`config.mk`:
```
export PLATFORM = asap7
export DESIGN_NAME = fetch_ctrl
export DESIGN_NICKNAME = d
export VERILOG_FILES = /design/src/rtl/fetch_ctrl.sv
export SDC_FILE = /design/constraint.sdc
export NUM_CORES = 1
export LEC_CHECK = 0
export BUFFER_PORTS_ARGS = -buffer_cell BUFx2_ASAP7_75t_R
export CAP_MARGIN = 5
export CORE_AREA = 1 1 23.7 23.9
export CORNER = TC
export CTS_CLUSTER_DIAMETER = 40
export DETAILED_ROUTE_END_ITERATION = 6
export DIE_AREA = 0 0 24.7 24.9
export PLACE_DENSITY_LB_ADDON = 0.05
export SYNTH_ARGS = -nofsm -noshare
export SYNTH_HDL_FRONTEND = slang
export SYNTH_SLANG_ARGS = --single-unit
```
`constraint.sdc`:
```
# times in ps, capacitances in fF
create_clock -name clk -period 390 [get_ports clk]
set_input_delay 0 -clock clk [delete_from_list [all_inputs] [get_ports clk]]
set_output_delay 0 -clock clk [all_outputs]
set_load 3 [all_outputs]
```
`src/rtl/fetch_ctrl.sv`:
```
// fetch_ctrl: instruction-fetch sequencer owning the PC, bus handshake and a one-entry decode buffer
//   clk, reset           : clock, synchronous active-high reset
//   ireq_valid/ireq_addr : instruction bus request (addr word-aligned, stable until iresp_data_ok)
//   iresp_data_ok/_data  : single-cycle bus response pulse and instruction
//   out_valid/pc/instr   : buffered instruction offered to decode, accepted by out_ready
//   redirect_valid/_pc   : execute redirect, target low two bits forced to 0
//   fetch_count          : instructions handed to decode since reset
module fetch_ctrl #(
  parameter logic [63:0] RESET_PC = 64'h0000_0000_8000_0000
) (
  input  logic        clk,
  input  logic        reset,
  output logic        ireq_valid,
  output logic [63:0] ireq_addr,
  input  logic        iresp_data_ok,
  input  logic [31:0] iresp_data,
  output logic        out_valid,
  output logic [63:0] out_pc,
  output logic [31:0] out_instr,
  input  logic        out_ready,
  input  logic        redirect_valid,
  input  logic [63:0] redirect_pc,
  output logic [63:0] fetch_count
);
  typedef enum logic [1:0] {REQ, HOLD, DISCARD} state_t;
  state_t      r_state, w_state_nxt;
  logic [63:0] r_pc, w_pc_nxt;
  logic [63:0] r_pending_pc, w_pending_nxt;
  logic [63:0] r_out_pc, w_out_pc_nxt;
  logic [31:0] r_out_instr, w_instr_nxt;
  logic [63:0] r_fetch_count, w_count_nxt;
  logic [63:0] w_redir;
  assign w_redir     = redirect_pc & ~64'd3;
  assign ireq_valid  = (r_state == REQ || r_state == DISCARD) && !reset;
  assign ireq_addr   = r_pc;
  assign out_valid   = (r_state == HOLD) && !reset;
  assign out_pc      = r_out_pc;
  assign out_instr   = r_out_instr;
  assign fetch_count = r_fetch_count;
  always_ff @(posedge clk) begin
    if (reset) begin
      r_state       <= REQ;
      r_pc          <= RESET_PC;
      r_pending_pc  <= '0;
      r_out_pc      <= '0;
      r_out_instr   <= '0;
      r_fetch_count <= '0;
    end else begin
      r_state       <= w_state_nxt;
      r_pc          <= w_pc_nxt;
      r_pending_pc  <= w_pending_nxt;
      r_out_pc      <= w_out_pc_nxt;
      r_out_instr   <= w_instr_nxt;
      r_fetch_count <= w_count_nxt;
    end
  end
  always_comb begin
    w_state_nxt   = r_state;
    w_pc_nxt      = r_pc;
    w_pending_nxt = r_pending_pc;
    w_out_pc_nxt  = r_out_pc;
    w_instr_nxt   = r_out_instr;
    w_count_nxt   = r_fetch_count;
    case (r_state)
      REQ: begin
        if (redirect_valid && iresp_data_ok) begin
          w_pc_nxt = w_redir;
        end else if (redirect_valid) begin
          // keep ireq_addr stable; the old response is still owed and must be swallowed
          w_pending_nxt = w_redir;
          w_state_nxt   = DISCARD;
        end else if (iresp_data_ok) begin
          w_out_pc_nxt = r_pc;
          w_instr_nxt  = iresp_data;
          w_state_nxt  = HOLD;
        end
      end
      HOLD: begin
        if (redirect_valid) begin
          w_pc_nxt    = w_redir;
          w_state_nxt = REQ;
        end else if (out_ready) begin
          w_pc_nxt    = r_pc + 64'd4;
          w_count_nxt = r_fetch_count + 64'd1;
          w_state_nxt = REQ;
        end
      end
      DISCARD: begin
        if (iresp_data_ok) begin
          w_pc_nxt    = redirect_valid ? w_redir : r_pending_pc;
          w_state_nxt = REQ;
        end else if (redirect_valid) begin
          w_pending_nxt = w_redir;
        end
      end
      default: w_state_nxt = REQ;
    endcase
  end
endmodule

```
# After elaboration in Yosys (flattened, before gate mapping)
# Cells that the tools add are included.
[totals]
regBits = 290
input_bits = 101
out_inout_bits = 226
[classes]
n_addsub = 2
eq_ne = 8
n_mux = 16
bitwise = 2
reduce_logical = 13
[ops]
columns = ["cell", "n"]
rows = [
  ["64-bit two-way mux", 7],
  ["64-bit one-hot mux with 3 select lines", 1],
  ["64-bit one-hot mux with 2 select lines", 1],
  ["64-bit by 1-bit adder with 64-bit output, second input constant", 1],
  ["64-bit by 3-bit adder with 64-bit output, second input constant", 1],
  ["2-bit two-way mux", 6],
  ["4-bit AND reduction", 3],
  ["2-bit != test, second input constant", 3],
  ["3-bit != test, second input constant", 2],
  ["2-bit one-hot mux with 3 select lines", 1],
  ["3-bit AND reduction", 2],
  ["1-bit logical AND", 3],
  ["3-bit nonzero test", 1],
  ["2-bit by 1-bit equality test with 1-bit output, second input constant", 1],
  ["2-bit equality test, second input constant", 1],
  ["2-bit logical NOT", 1],
  ["2-bit by 1-bit != test with 1-bit output, second input constant", 1],
  ["1-bit NOT", 2],
  ["2-bit nonzero test", 1],
  ["1-bit logical NOT", 1],
  ["1-bit logical OR", 1],
]

# Depth between registers and ports, before layout
# Gate-level depths: netlist (run 1).
[depth]
ltp_word = 4
ltp_mapped = 9
ltp_nobuf = 6

# Least setup slack after synthesis (run 1)
# OpenSTA, ideal clock, no wires.
[synth_timing]
path_type = "register to register"
from = "reg r_pc[6], in the netlist ireq_addr[6]"
to = "reg r_pc[60], in the netlist ireq_addr[60]"
arrival_time_ps = 340.6
required_ps = 369.9
slack_ps = 29.3
path_stages_with_launch = 9
cell_sequence = "DFFHQNx1 -> OR5x1 -> BUFx6f -> OR4x2 -> OR3x1 -> BUFx6f -> OR4x1 -> AOI221x1 -> OA211x2"
[synth_via]
elab_chain_cells = 4
[synth_rtl]
columns = ["item", "line_no", "text"]
rows = [
  ["from (decl)", "27", "logic [63:0] r_pc, w_pc_nxt;"],
  ["from (signal assigned)", "50", "r_pc <= w_pc_nxt;"],
  ["64-bit by 3-bit adder with 64-bit output", "83", "w_pc_nxt = r_pc + 64'd4;"],
  ["64-bit two-way mux", "82", "end else if (out_ready) begin"],
  ["64-bit two-way mux", "79", "if (redirect_valid) begin"],
  ["64-bit one-hot mux with 3 select lines", "64", "case (r_state)"],
]
# Every way passes these cells. The select of a mux whose other input is x is not followed.
# A chain may end at the register's enable or synchronous reset.

# Final worst setup path (run 1)
[layout_timing]
from = "reg r_pc[3], in the netlist ireq_addr[3]"
to = "reg r_pc[44], in the netlist ireq_addr[44]"
# Same word-level chain as after synthesis.

==> impl_metrics.py, run 1 <==
metrics = {
    "synthesis": {
        "yosysTopAreaCell": "DFFHQNx1",
        "syn_inst": 1827,
        "yosysWarnings": 1,
        "ys_seq_area_share_pct": 37.10,
        "yosysUniqueCellTypes": 34,
        "ys.flop_type": "DFFHQNx1",
        "yosys-top-cells-area": "DFFHQNx1, OA211x2, OR3x1, INVx1, BUFx2",
        "synth-seq-cells": 290,
        "synth_nets": 1928,
        "async_flop_share_pct": 0,
        "syn-cell-area_um2": 227.9,
        "syn_area_per_cell_um2": 0.1247,
        "synth_top_area_share_pct": 37.10,
    },
    "worst_setup_path": {
        "cpMostUsedCell": "OR3x1",
        "max_stage_delay_ps": 70,
        "path_buf_inv": 1,
        "worst_ep_required_time_ps": 461,
        "critical_path_class": "reg -> reg",
        "crit_family": "simple AND/OR/NAND/NOR gates",
        "crit_fanout": 10,
        "startpoint_type": "flop",
        "end_kind": "flop",
        "worstPathArrival_ps": 453,
        "crit_slowest_cell": "OR4x2",
        "path_cells": "OR5x1, OR4x2, OR3x1, BUFx3, OR3x1, AO21x1, AOI221x1",
    },
    "sta": {
        "min_period_over_period_pct": 98.08,
        "fmax_mhz": 2614,
        "max-slew-margin-rel_pct": 26.57,
        "min_period_ps": 382.5,
        "tightest_slew_ps": 235.0,
        "setup_viol": 0,
        "worst_slack_ps": 7.497,
        "timing.hold.ws_ps": 3.501,
        "clock_skew_ps": 11.70,
        "fin_tns_setup_ps": 0,
        "rsz0062_at_grt": "false",
        "hold_viol_final": 0,
        "slew_viol_final": 0,
    },
    "finish": {
        "fin_cells": 2629,
        "final_common_cell": "BUFx2",
        "final_area_um2": 286.1,
        "drive_gt1_share_pct": 48.23,
        "mostFrequentLayoutCells": "BUFx2, DFFHQNx1, INVx1",
        "area_growth_pct": 25.52,
        "fin_nets": 2550,
        "nFillCells": 2787,
        "final_util_pct": 55.75,
        "diodes": 0,
    },
    "route": {
        "wl_um": 6735,
        "via_per_inst": 7.809,
        "vias": 20531,
        "firstDrtPassIters": 6,
        "remaining_drc_errors": 0,
        "route.m3.wl_um": 3088,
        "m4_wirelength_um": 721,
        "wl_per_cell_um": 2.562,
        "drt-initial-drc-count": 669,
        "drt.antenna.violating_nets": 0,
        "m2Wirelength_um": 2719,
    },
    "power_and_ir_drop": {
        "seq_power_share_pct": 45.6,
        "leakagePower_nw": 265.5,
        "p_clk_share_pct": 33.5,
        "switching_share_pct": 28.29,
        "pwr_density_cell_nw_per_um2": 7563,
        "power.internal_mw": 1.551,
        "power_frac_comb_pct": 20.8,
        "peakVddDrop_v": 0.003527,
        "p_total_mw": 2.164,
        "power_switching_uw": 612.0,
    },
    "global_route": {
        "grt_overflow": 0,
        "grt_pass1_wl_um": 10060,
        "grt_pass1_vias": 18025,
        "track_usage_pct": 12.64,
        "grt_max_degree": 108,
    },
    "floorplan": {
        "initial_core_util_pct": 44.41,
        "placementRows": 84,
        "die_w_um": 24.70,
        "dieArea_um2": 615.0,
        "core_area_um2": 513.2,
        "die_h_um": 24.90,
        "io_pins": 327,
    },
    "cts": {
        "cts_made_buffers": 18,
        "clkLatencyLatePin_ps": 93,
        "postCtsSetupBuffers": 0,
        "clk_pin_slew_worst_paths_ps": 26,
        "clock_sinks": 290,
        "ctsHtreeMaxLevel": 1,
        "clockBufferDepth": 3,
        "clock-root-buffer": "BUFx8",
        "cts_tree": "built",
    },
    "worst_hold_path": {
        "hold_path_class": "in -> reg",
    },
    "placed_design": {
        "pre_cts_ws_ps": 9.337,
        "dpl-instance-area_um2": 252.1,
        "gp_congestion": 0.6199,
        "dp_cells": 2241,
        "numPortBuffers": 324,
        "place_hpwl_um": 4578,
    },
    "job": {
        "max_cap_viol_count": 0,
    },
    "outcome": {
        "outcome": "finished clean",
    },
}
[Yosys cell counts, types with 6 or more instances]
cell and instances:
NAND2x1 99, OAI21x1 38, AND2x2 57, OR4x1 81
OR5x1 33, AO21x1 47, OA211x2 203, XNOR2x2 48
DFFHQNx1 290, OR3x1 192, INVx1 284, OR2x2 24
NOR2x1 28, AOI221x1 25, OA21x2 53, AND3x1 40
BUFx2 141, OR4x2 6, AO22x1 60, AO221x1 44
[state kept, by name, summed over array words and instances (netlist names)]
| name | cells |
|---|---|
| fetch_count | 64 |
| ireq_addr | 64 |
| out_pc | 64 |
| r_pending_pc | 64 |
| out_instr | 32 |
| r_state | 2 |
[final cells by class]
class / count / area, um2 / area share [%]
tap: 168 / 4.899 / 1.712
sequential: 290 / 84.56 / 29.56
timing repair buffer: 752 / 56.75 / 19.84
inverter: 284 / 12.52 / 4.378
clock buffer: 23 / 6.809 / 2.380
clock inverter: 9 / 0.9331 / 0.3262
multi-input combinational: 1103 / 119.6 / 41.81
[cells by family (layout without fill, tap and decap cells)]
kind of cell	Yosys count	count (layout)	synth area share [%]
AND/OR/NAND/NOR	565	565	22.80
flip-flops	290	290	37.10
AO/OA/AOI/OAI	489	489	26.17
XOR/XNOR	49	49	3.454
buffers and inverters	434	1068	10.47
[power groups by stage]
| stage | clock (mW) | combinational, mW | sequential, mW |
|---|---|---|---|
| global placement | 0 | 0.385 | 1.02 |
| floorplan | 0 | 0.281 | 1.01 |
| finish | 0.725 | 0.451 | 0.988 |
| CTS | 0.729 | 0.448 | 0.989 |
| detailed placement | 0 | 0.386 | 1.02 |
| global route | 0.752 | 0.471 | 0.989 |
[layer usage]
layer / vias up / part of all wire [%] / global-route usage (%)
M7: - / 0.030 / 0.03649
M6: 3 / 0 / 0
M5: 5 / 3.0 / 2.323
M4: 237 / 11 / 2.628
M3: 1510 / 46 / 24.64
M2: 11057 / 40 / 31.95
M1: 7719 / - / -
[final timing paths]
check,start,depth (start not counted),endpoint,slack (ps)
setup reg to reg,ireq_addr[3]$_SDFFE_PP0P_,7,ireq_addr[44]$_SDFFE_PP0P_,7
setup / recovery,ireq_addr[3]$_SDFFE_PP0P_,7,ireq_addr[44]$_SDFFE_PP0P_,7
hold reg to reg,r_pending_pc[0]$_SDFFE_PP0P_,2,r_pending_pc[0]$_SDFFE_PP0P_,62
hold / removal,redirect_pc[14],5,r_pending_pc[14]$_SDFFE_PP0P_,4
[tightest hold or removal path: cells and delay by family]
family / cells / cell delay (ps)
buf+inv: 4 / 74
compound gates: 1 / 30
[repair_timing]
action | 4_1_cts | 5_1_grt
hold endpoints to repair | 175 | 1
resized for setup | 0 | 11
hold buffers | 355 | 1
endpoints found under the setup margin | 0 | 81
No activity file was read; power rests on OpenSTA's default activity.
==> inputs of run 2 (changes only) <==
--- a/config.mk
+++ b/config.mk
@@ -12,6 +12,7 @@
 export CTS_CLUSTER_DIAMETER = 40
 export DETAILED_ROUTE_END_ITERATION = 6
 export DIE_AREA = 0 0 24.7 24.9
+export HOLD_SLACK_MARGIN = 5.0
 export PLACE_DENSITY_LB_ADDON = 0.05
 export SYNTH_ARGS = -nofsm -noshare
 export SYNTH_HDL_FRONTEND = slang
==> impl_metrics.py, run 2 (synthesis gave the netlist of run 1 again) <==
metrics = {
    "outcome": {
        "outcome": "finished clean",
    },
    "worst_setup_path": {
        "startpoint": "r_state[0]$_SDFFE_PP0P_",
        "path_buf_inv": 6,
        "worstPathArrival_ps": 469,
        "crit_slowest_cell": "DFFHQNx1",
        "worstReg2RegStart": "r_state[0]$_SDFFE_PP0P_",
        "worst_ep_required_time_ps": 471,
        "path_depth": 9,
        "max_stage_delay_ps": 55,
        "critical_path_class": "reg -> reg",
        "reg2reg_depth": 9,
        "path_cells": "BUFx5, INVx2, OR3x1, BUFx6f, BUFx6f, OR3x1, BUFx2, OA211x2, BUFx2",
        "startpoint_type": "flop",
        "end_kind": "flop",
        "crit_family": "buffers and inverters",
        "crit_fanout": 42,
    },
    "job": {
        "max_cap_viol_count": 0,
    },
    "route": {
        "wl_um": 6772,
        "via_per_inst": 7.776,
        "vias": 20730,
        "drt.antenna.violating_nets": 0,
        "drt-initial-drc-count": 616,
        "firstDrtPassIters": 5,
        "wl_per_cell_um": 2.540,
        "remaining_drc_errors": 0,
    },
    "floorplan": {
        "core_area_um2": 513.2,
        "die_h_um": 24.90,
        "io_pins": 327,
        "placementRows": 84,
        "dieArea_um2": 615.0,
        "die_w_um": 24.70,
        "initial_core_util_pct": 44.41,
    },
    "finish": {
        "diodes": 0,
        "fin_nets": 2587,
        "final_common_cell": "BUFx2",
        "final_util_pct": 56.28,
        "area_growth_pct": 26.71,
        "nFillCells": 2770,
        "drive_gt1_share_pct": 49.00,
        "mostFrequentLayoutCells": "BUFx2, DFFHQNx1, INVx1",
    },
    "placed_design": {
        "place_hpwl_um": 4578,
        "gp_congestion": 0.6199,
        "pre_cts_ws_ps": 9.337,
        "numPortBuffers": 324,
    },
    "global_route": {
        "grt_pass1_wl_um": 10150,
        "grt_max_degree": 108,
        "grt_pass1_vias": 18208,
        "grt_overflow": 0,
        "track_usage_pct": 12.74,
    },
    "cts": {
        "clk_pin_slew_worst_paths_ps": 18,
        "clock_sinks": 290,
        "cts_tree": "built",
        "clock-root-buffer": "BUFx8",
        "postCtsSetupBuffers": 0,
        "ctsHtreeMaxLevel": 1,
        "clkLatencyLatePin_ps": 94,
        "clockBufferDepth": 3,
        "cts_made_buffers": 18,
    },
    "worst_hold_path": {
        "hold_path_class": "in -> reg",
        "worstHoldPathCells": 5,
        "min-delay-start": "reset",
    },
    "sta": {
        "setup_viol": 0,
        "min_period_over_period_pct": 99.43,
        "clock_skew_ps": 11.83,
        "rsz0062_at_grt": "true",
        "fin_tns_setup_ps": 0,
        "max-slew-margin-rel_pct": 33.60,
        "slew_viol_final": 0,
        "min_period_ps": 387.8,
        "worst_slack_ps": 2.233,
        "fmax_mhz": 2579,
        "tightest_slew_ps": 212.5,
        "hold_viol_final": 0,
    },
    "power_and_ir_drop": {
        "leakagePower_nw": 269.0,
        "peakVddDrop_v": 0.003540,
        "pwr_density_cell_nw_per_um2": 7521,
    },
}
run 2: layer usage:
layer	GRT usage [%]	wire, um
M6	0	0
M7	0.03649	2
M5	2.428	213
M2	32.06	2727
M3	24.91	3108
M4	2.603	720
run 2: layout make-up:
class	count	area, um2	area share (%)
Clock buffer	23	6.809	2.358
Clock inverter	9	0.9331	0.3231
Inverter	284	12.52	4.337
Multi-Input combinational cell	1103	119.6	41.41
Sequential cell	290	84.56	29.28
Tap cell	168	4.899	1.696
Timing Repair Buffer	789	59.46	20.59
run 2: metrics by stage:
| stage | instances | hold slack, ps | cell area, um2 | power, mW |
|---|---|---|---|---|
| after floorplan | 1827 | 16.03 | 227.9 | 1.295 |
| after global placement | 2241 | 38.70 | 252.1 | 1.403 |
| after detailed placement | 2241 | 38.63 | 252.1 | 1.404 |
| after CTS | 2666 | 5.156 | 288.5 | 2.174 |
| after global routing | 2666 | 8.301 | 288.8 | 2.220 |
| final | 2666 | 8.096 | 288.8 | 2.172 |
run 2: worst paths after layout:
kind	end	slack [ps]
min reg2reg	r_pending_pc[0]$_SDFFE_PP0P_	62
min	fetch_count[47]$_SDFFE_PP0P_	8
max	out_instr[10]$_SDFFE_PP0P_	2
max reg2reg	out_instr[10]$_SDFFE_PP0P_	2
run 2: tightest hold or removal path, cell delays in order:
cell and delay, ps:
BUFx2 14, BUFx2 16, BUFx2 20, BUFx3 42, AOI21x1 16
run 2: where the power goes:
group	switching (mW)	internal, mW	leakage, nW
combinational	0.233	0.226	193
clock	0.343	0.382	11.5
sequential	0.0379	0.950	64.8
total	0.614	1.56	269
run 2: repair_timing:
action,CTS,global route
hold endpoints to repair,175,0
setup endpoints to repair,0,93
resized for setup,0,13
hold buffers,393,0
==> inputs of run 3 (changes only) <==
--- a/config.mk
+++ b/config.mk
@@ -13,6 +13,7 @@
 export DETAILED_ROUTE_END_ITERATION = 6
 export DIE_AREA = 0 0 24.7 24.9
 export HOLD_SLACK_MARGIN = 5.0
+export MAX_ROUTING_LAYER = M5
 export PLACE_DENSITY_LB_ADDON = 0.05
 export SYNTH_ARGS = -nofsm -noshare
 export SYNTH_HDL_FRONTEND = slang
==> impl_metrics.py, run 3 (synthesis gave the netlist of run 1 again) <==
metrics = {
    "outcome": {
        "outcome": "finished clean",
    },
    "job": {
        "max_cap_viol_count": 0,
    },
    "global_route": {
        "grt_pass1_vias": 18361,
        "grt_overflow": 0,
        "grt_max_degree": 108,
        "track_usage_pct": 16.60,
        "grt_pass1_wl_um": 10170,
    },
    "finish": {
        "final_common_cell": "BUFx2",
        "final_util_pct": 56.43,
        "diodes": 0,
        "area_growth_pct": 27.05,
        "nFillCells": 2804,
        "drive_gt1_share_pct": 49.20,
        "fin_nets": 2601,
        "mostFrequentLayoutCells": "BUFx2, DFFHQNx1, INVx1",
    },
    "route": {
        "wl_per_cell_um": 2.523,
        "remaining_drc_errors": 0,
        "drt.antenna.violating_nets": 0,
        "drt-initial-drc-count": 529,
        "via_per_inst": 7.719,
        "m2Wirelength_um": 2762,
        "wl_um": 6761,
        "m4_wirelength_um": 688,
        "route.m3.wl_um": 3082,
        "vias": 20686,
        "firstDrtPassIters": 4,
    },
    "worst_hold_path": {
        "worstHoldPathCells": 6,
        "hold_path_class": "in -> reg",
    },
    "worst_setup_path": {
        "end_kind": "flop",
        "startpoint_type": "flop",
        "crit_fanout": 8,
        "critical_path_class": "reg -> reg",
        "worstPathArrival_ps": 453,
        "worst_ep_required_time_ps": 459,
        "regToRegSetupSlack_ps": 6,
        "reg2reg_depth": 7,
    },
    "floorplan": {
        "core_area_um2": 513.2,
        "io_pins": 327,
        "placementRows": 84,
        "die_w_um": 24.70,
        "die_h_um": 24.90,
        "initial_core_util_pct": 44.41,
        "dieArea_um2": 615.0,
    },
    "sta": {
        "fmax_mhz": 2605,
        "rsz0062_at_grt": "false",
        "setup_viol": 0,
        "slew_viol_final": 0,
        "tightest_slew_ps": 199.4,
        "clock_skew_ps": 10.80,
        "fin_tns_setup_ps": 0,
        "max-slew-margin-rel_pct": 37.69,
        "hold_viol_final": 0,
        "worst_slack_ps": 6.051,
        "min_period_ps": 383.9,
        "min_period_over_period_pct": 98.45,
    },
    "cts": {
        "ctsHtreeMaxLevel": 1,
        "clock-root-buffer": "BUFx8",
        "clk_pin_slew_worst_paths_ps": 18,
        "clock_sinks": 290,
        "clkLatencyLatePin_ps": 93,
        "clockBufferDepth": 3,
        "cts_tree": "built",
        "cts_made_buffers": 19,
    },
    "power_and_ir_drop": {
        "pwr_density_cell_nw_per_um2": 7480,
        "peakVddDrop_v": 0.003508,
        "leakagePower_nw": 270.4,
    },
    "placed_design": {
        "place_hpwl_um": 4583,
        "pre_cts_ws_ps": 12.07,
        "numPortBuffers": 324,
        "gp_congestion": 0.7110,
    },
}
[run 3: cell types whose count changed in the layout (fill, tap and decap cells not counted), sizes merged]
cell / change
INV: -3
BUF: +17
[run 3: path summary, 6_finish.rpt]
kind                                              startpoint                           end
worst max-delay path               ireq_addr[5]$_SDFFE_PP0P_    ireq_addr[44]$_SDFFE_PP0P_
worst min-delay path                          iresp_data[23]    out_instr[23]$_SDFFE_PP0P_
worst max register to register     ireq_addr[5]$_SDFFE_PP0P_    ireq_addr[44]$_SDFFE_PP0P_
worst min register to register  r_pending_pc[1]$_SDFFE_PP0P_  r_pending_pc[1]$_SDFFE_PP0P_
[run 3: layout make-up]
cell class	instances	area, um2	share of cell area [%]
repair buffers	802	60.45	20.88
inverters	284	12.51	4.320
flip-flops and latches	290	84.56	29.20
multi-input cells	1103	119.5	41.28
clock buffers	27	6.780	2.341
clock inverters	6	0.8311	0.2870
well taps	168	4.899	1.692
[run 3: timing repair]
action / CTS / global route
gates resized for setup: 0 / 10
setup buffers: 0 / 0
hold endpoints to repair: 172 / 0
setup endpoints to repair: 0 / 84
hold buffers: 406 / 0
[run 3: worst max-delay path: stages (launching register included)]
cell and delay [ps]:
DFFHQNx1 54, OR5x1 73, OR4x2 68, OR3x1 52
BUFx3 37, OR3x1 34, AO21x1 23, AOI221x1 14
[run 3: routing by layer]
layer / part of all wire [%] / vias up / track usage (%)
M1: - / 7820 / -
M2: 41 / 11238 / 32.43
M3: 46 / 1398 / 24.67
M4: 10 / 230 / 2.466
M5: 3.4 / 0 / 2.566
M6: 0 / 0 / -
M7: 0 / - / -
[run 3: power breakdown]
part	total, mW	internal (mW)	switching [mW]
logic	0.462	0.227	0.234
clock network	0.714	0.371	0.343
registers	0.990	0.952	0.0383
total	2.17	1.55	0.615
[run 3: through the flow]
step | area, um2 | instances | hold WS, ps | power [mW]
2_1_floorplan | 227.9 | 1827 | 16.03 | 1.295
3_3_place_gp | 252.2 | 2241 | 38.66 | 1.403
3_5_place_dp | 252.2 | 2241 | 38.76 | 1.404
4_1_cts | 289.4 | 2680 | 5.093 | 2.169
5_1_grt | 289.6 | 2680 | 6.578 | 2.220
6_report | 289.6 | 2680 | 6.196 | 2.166
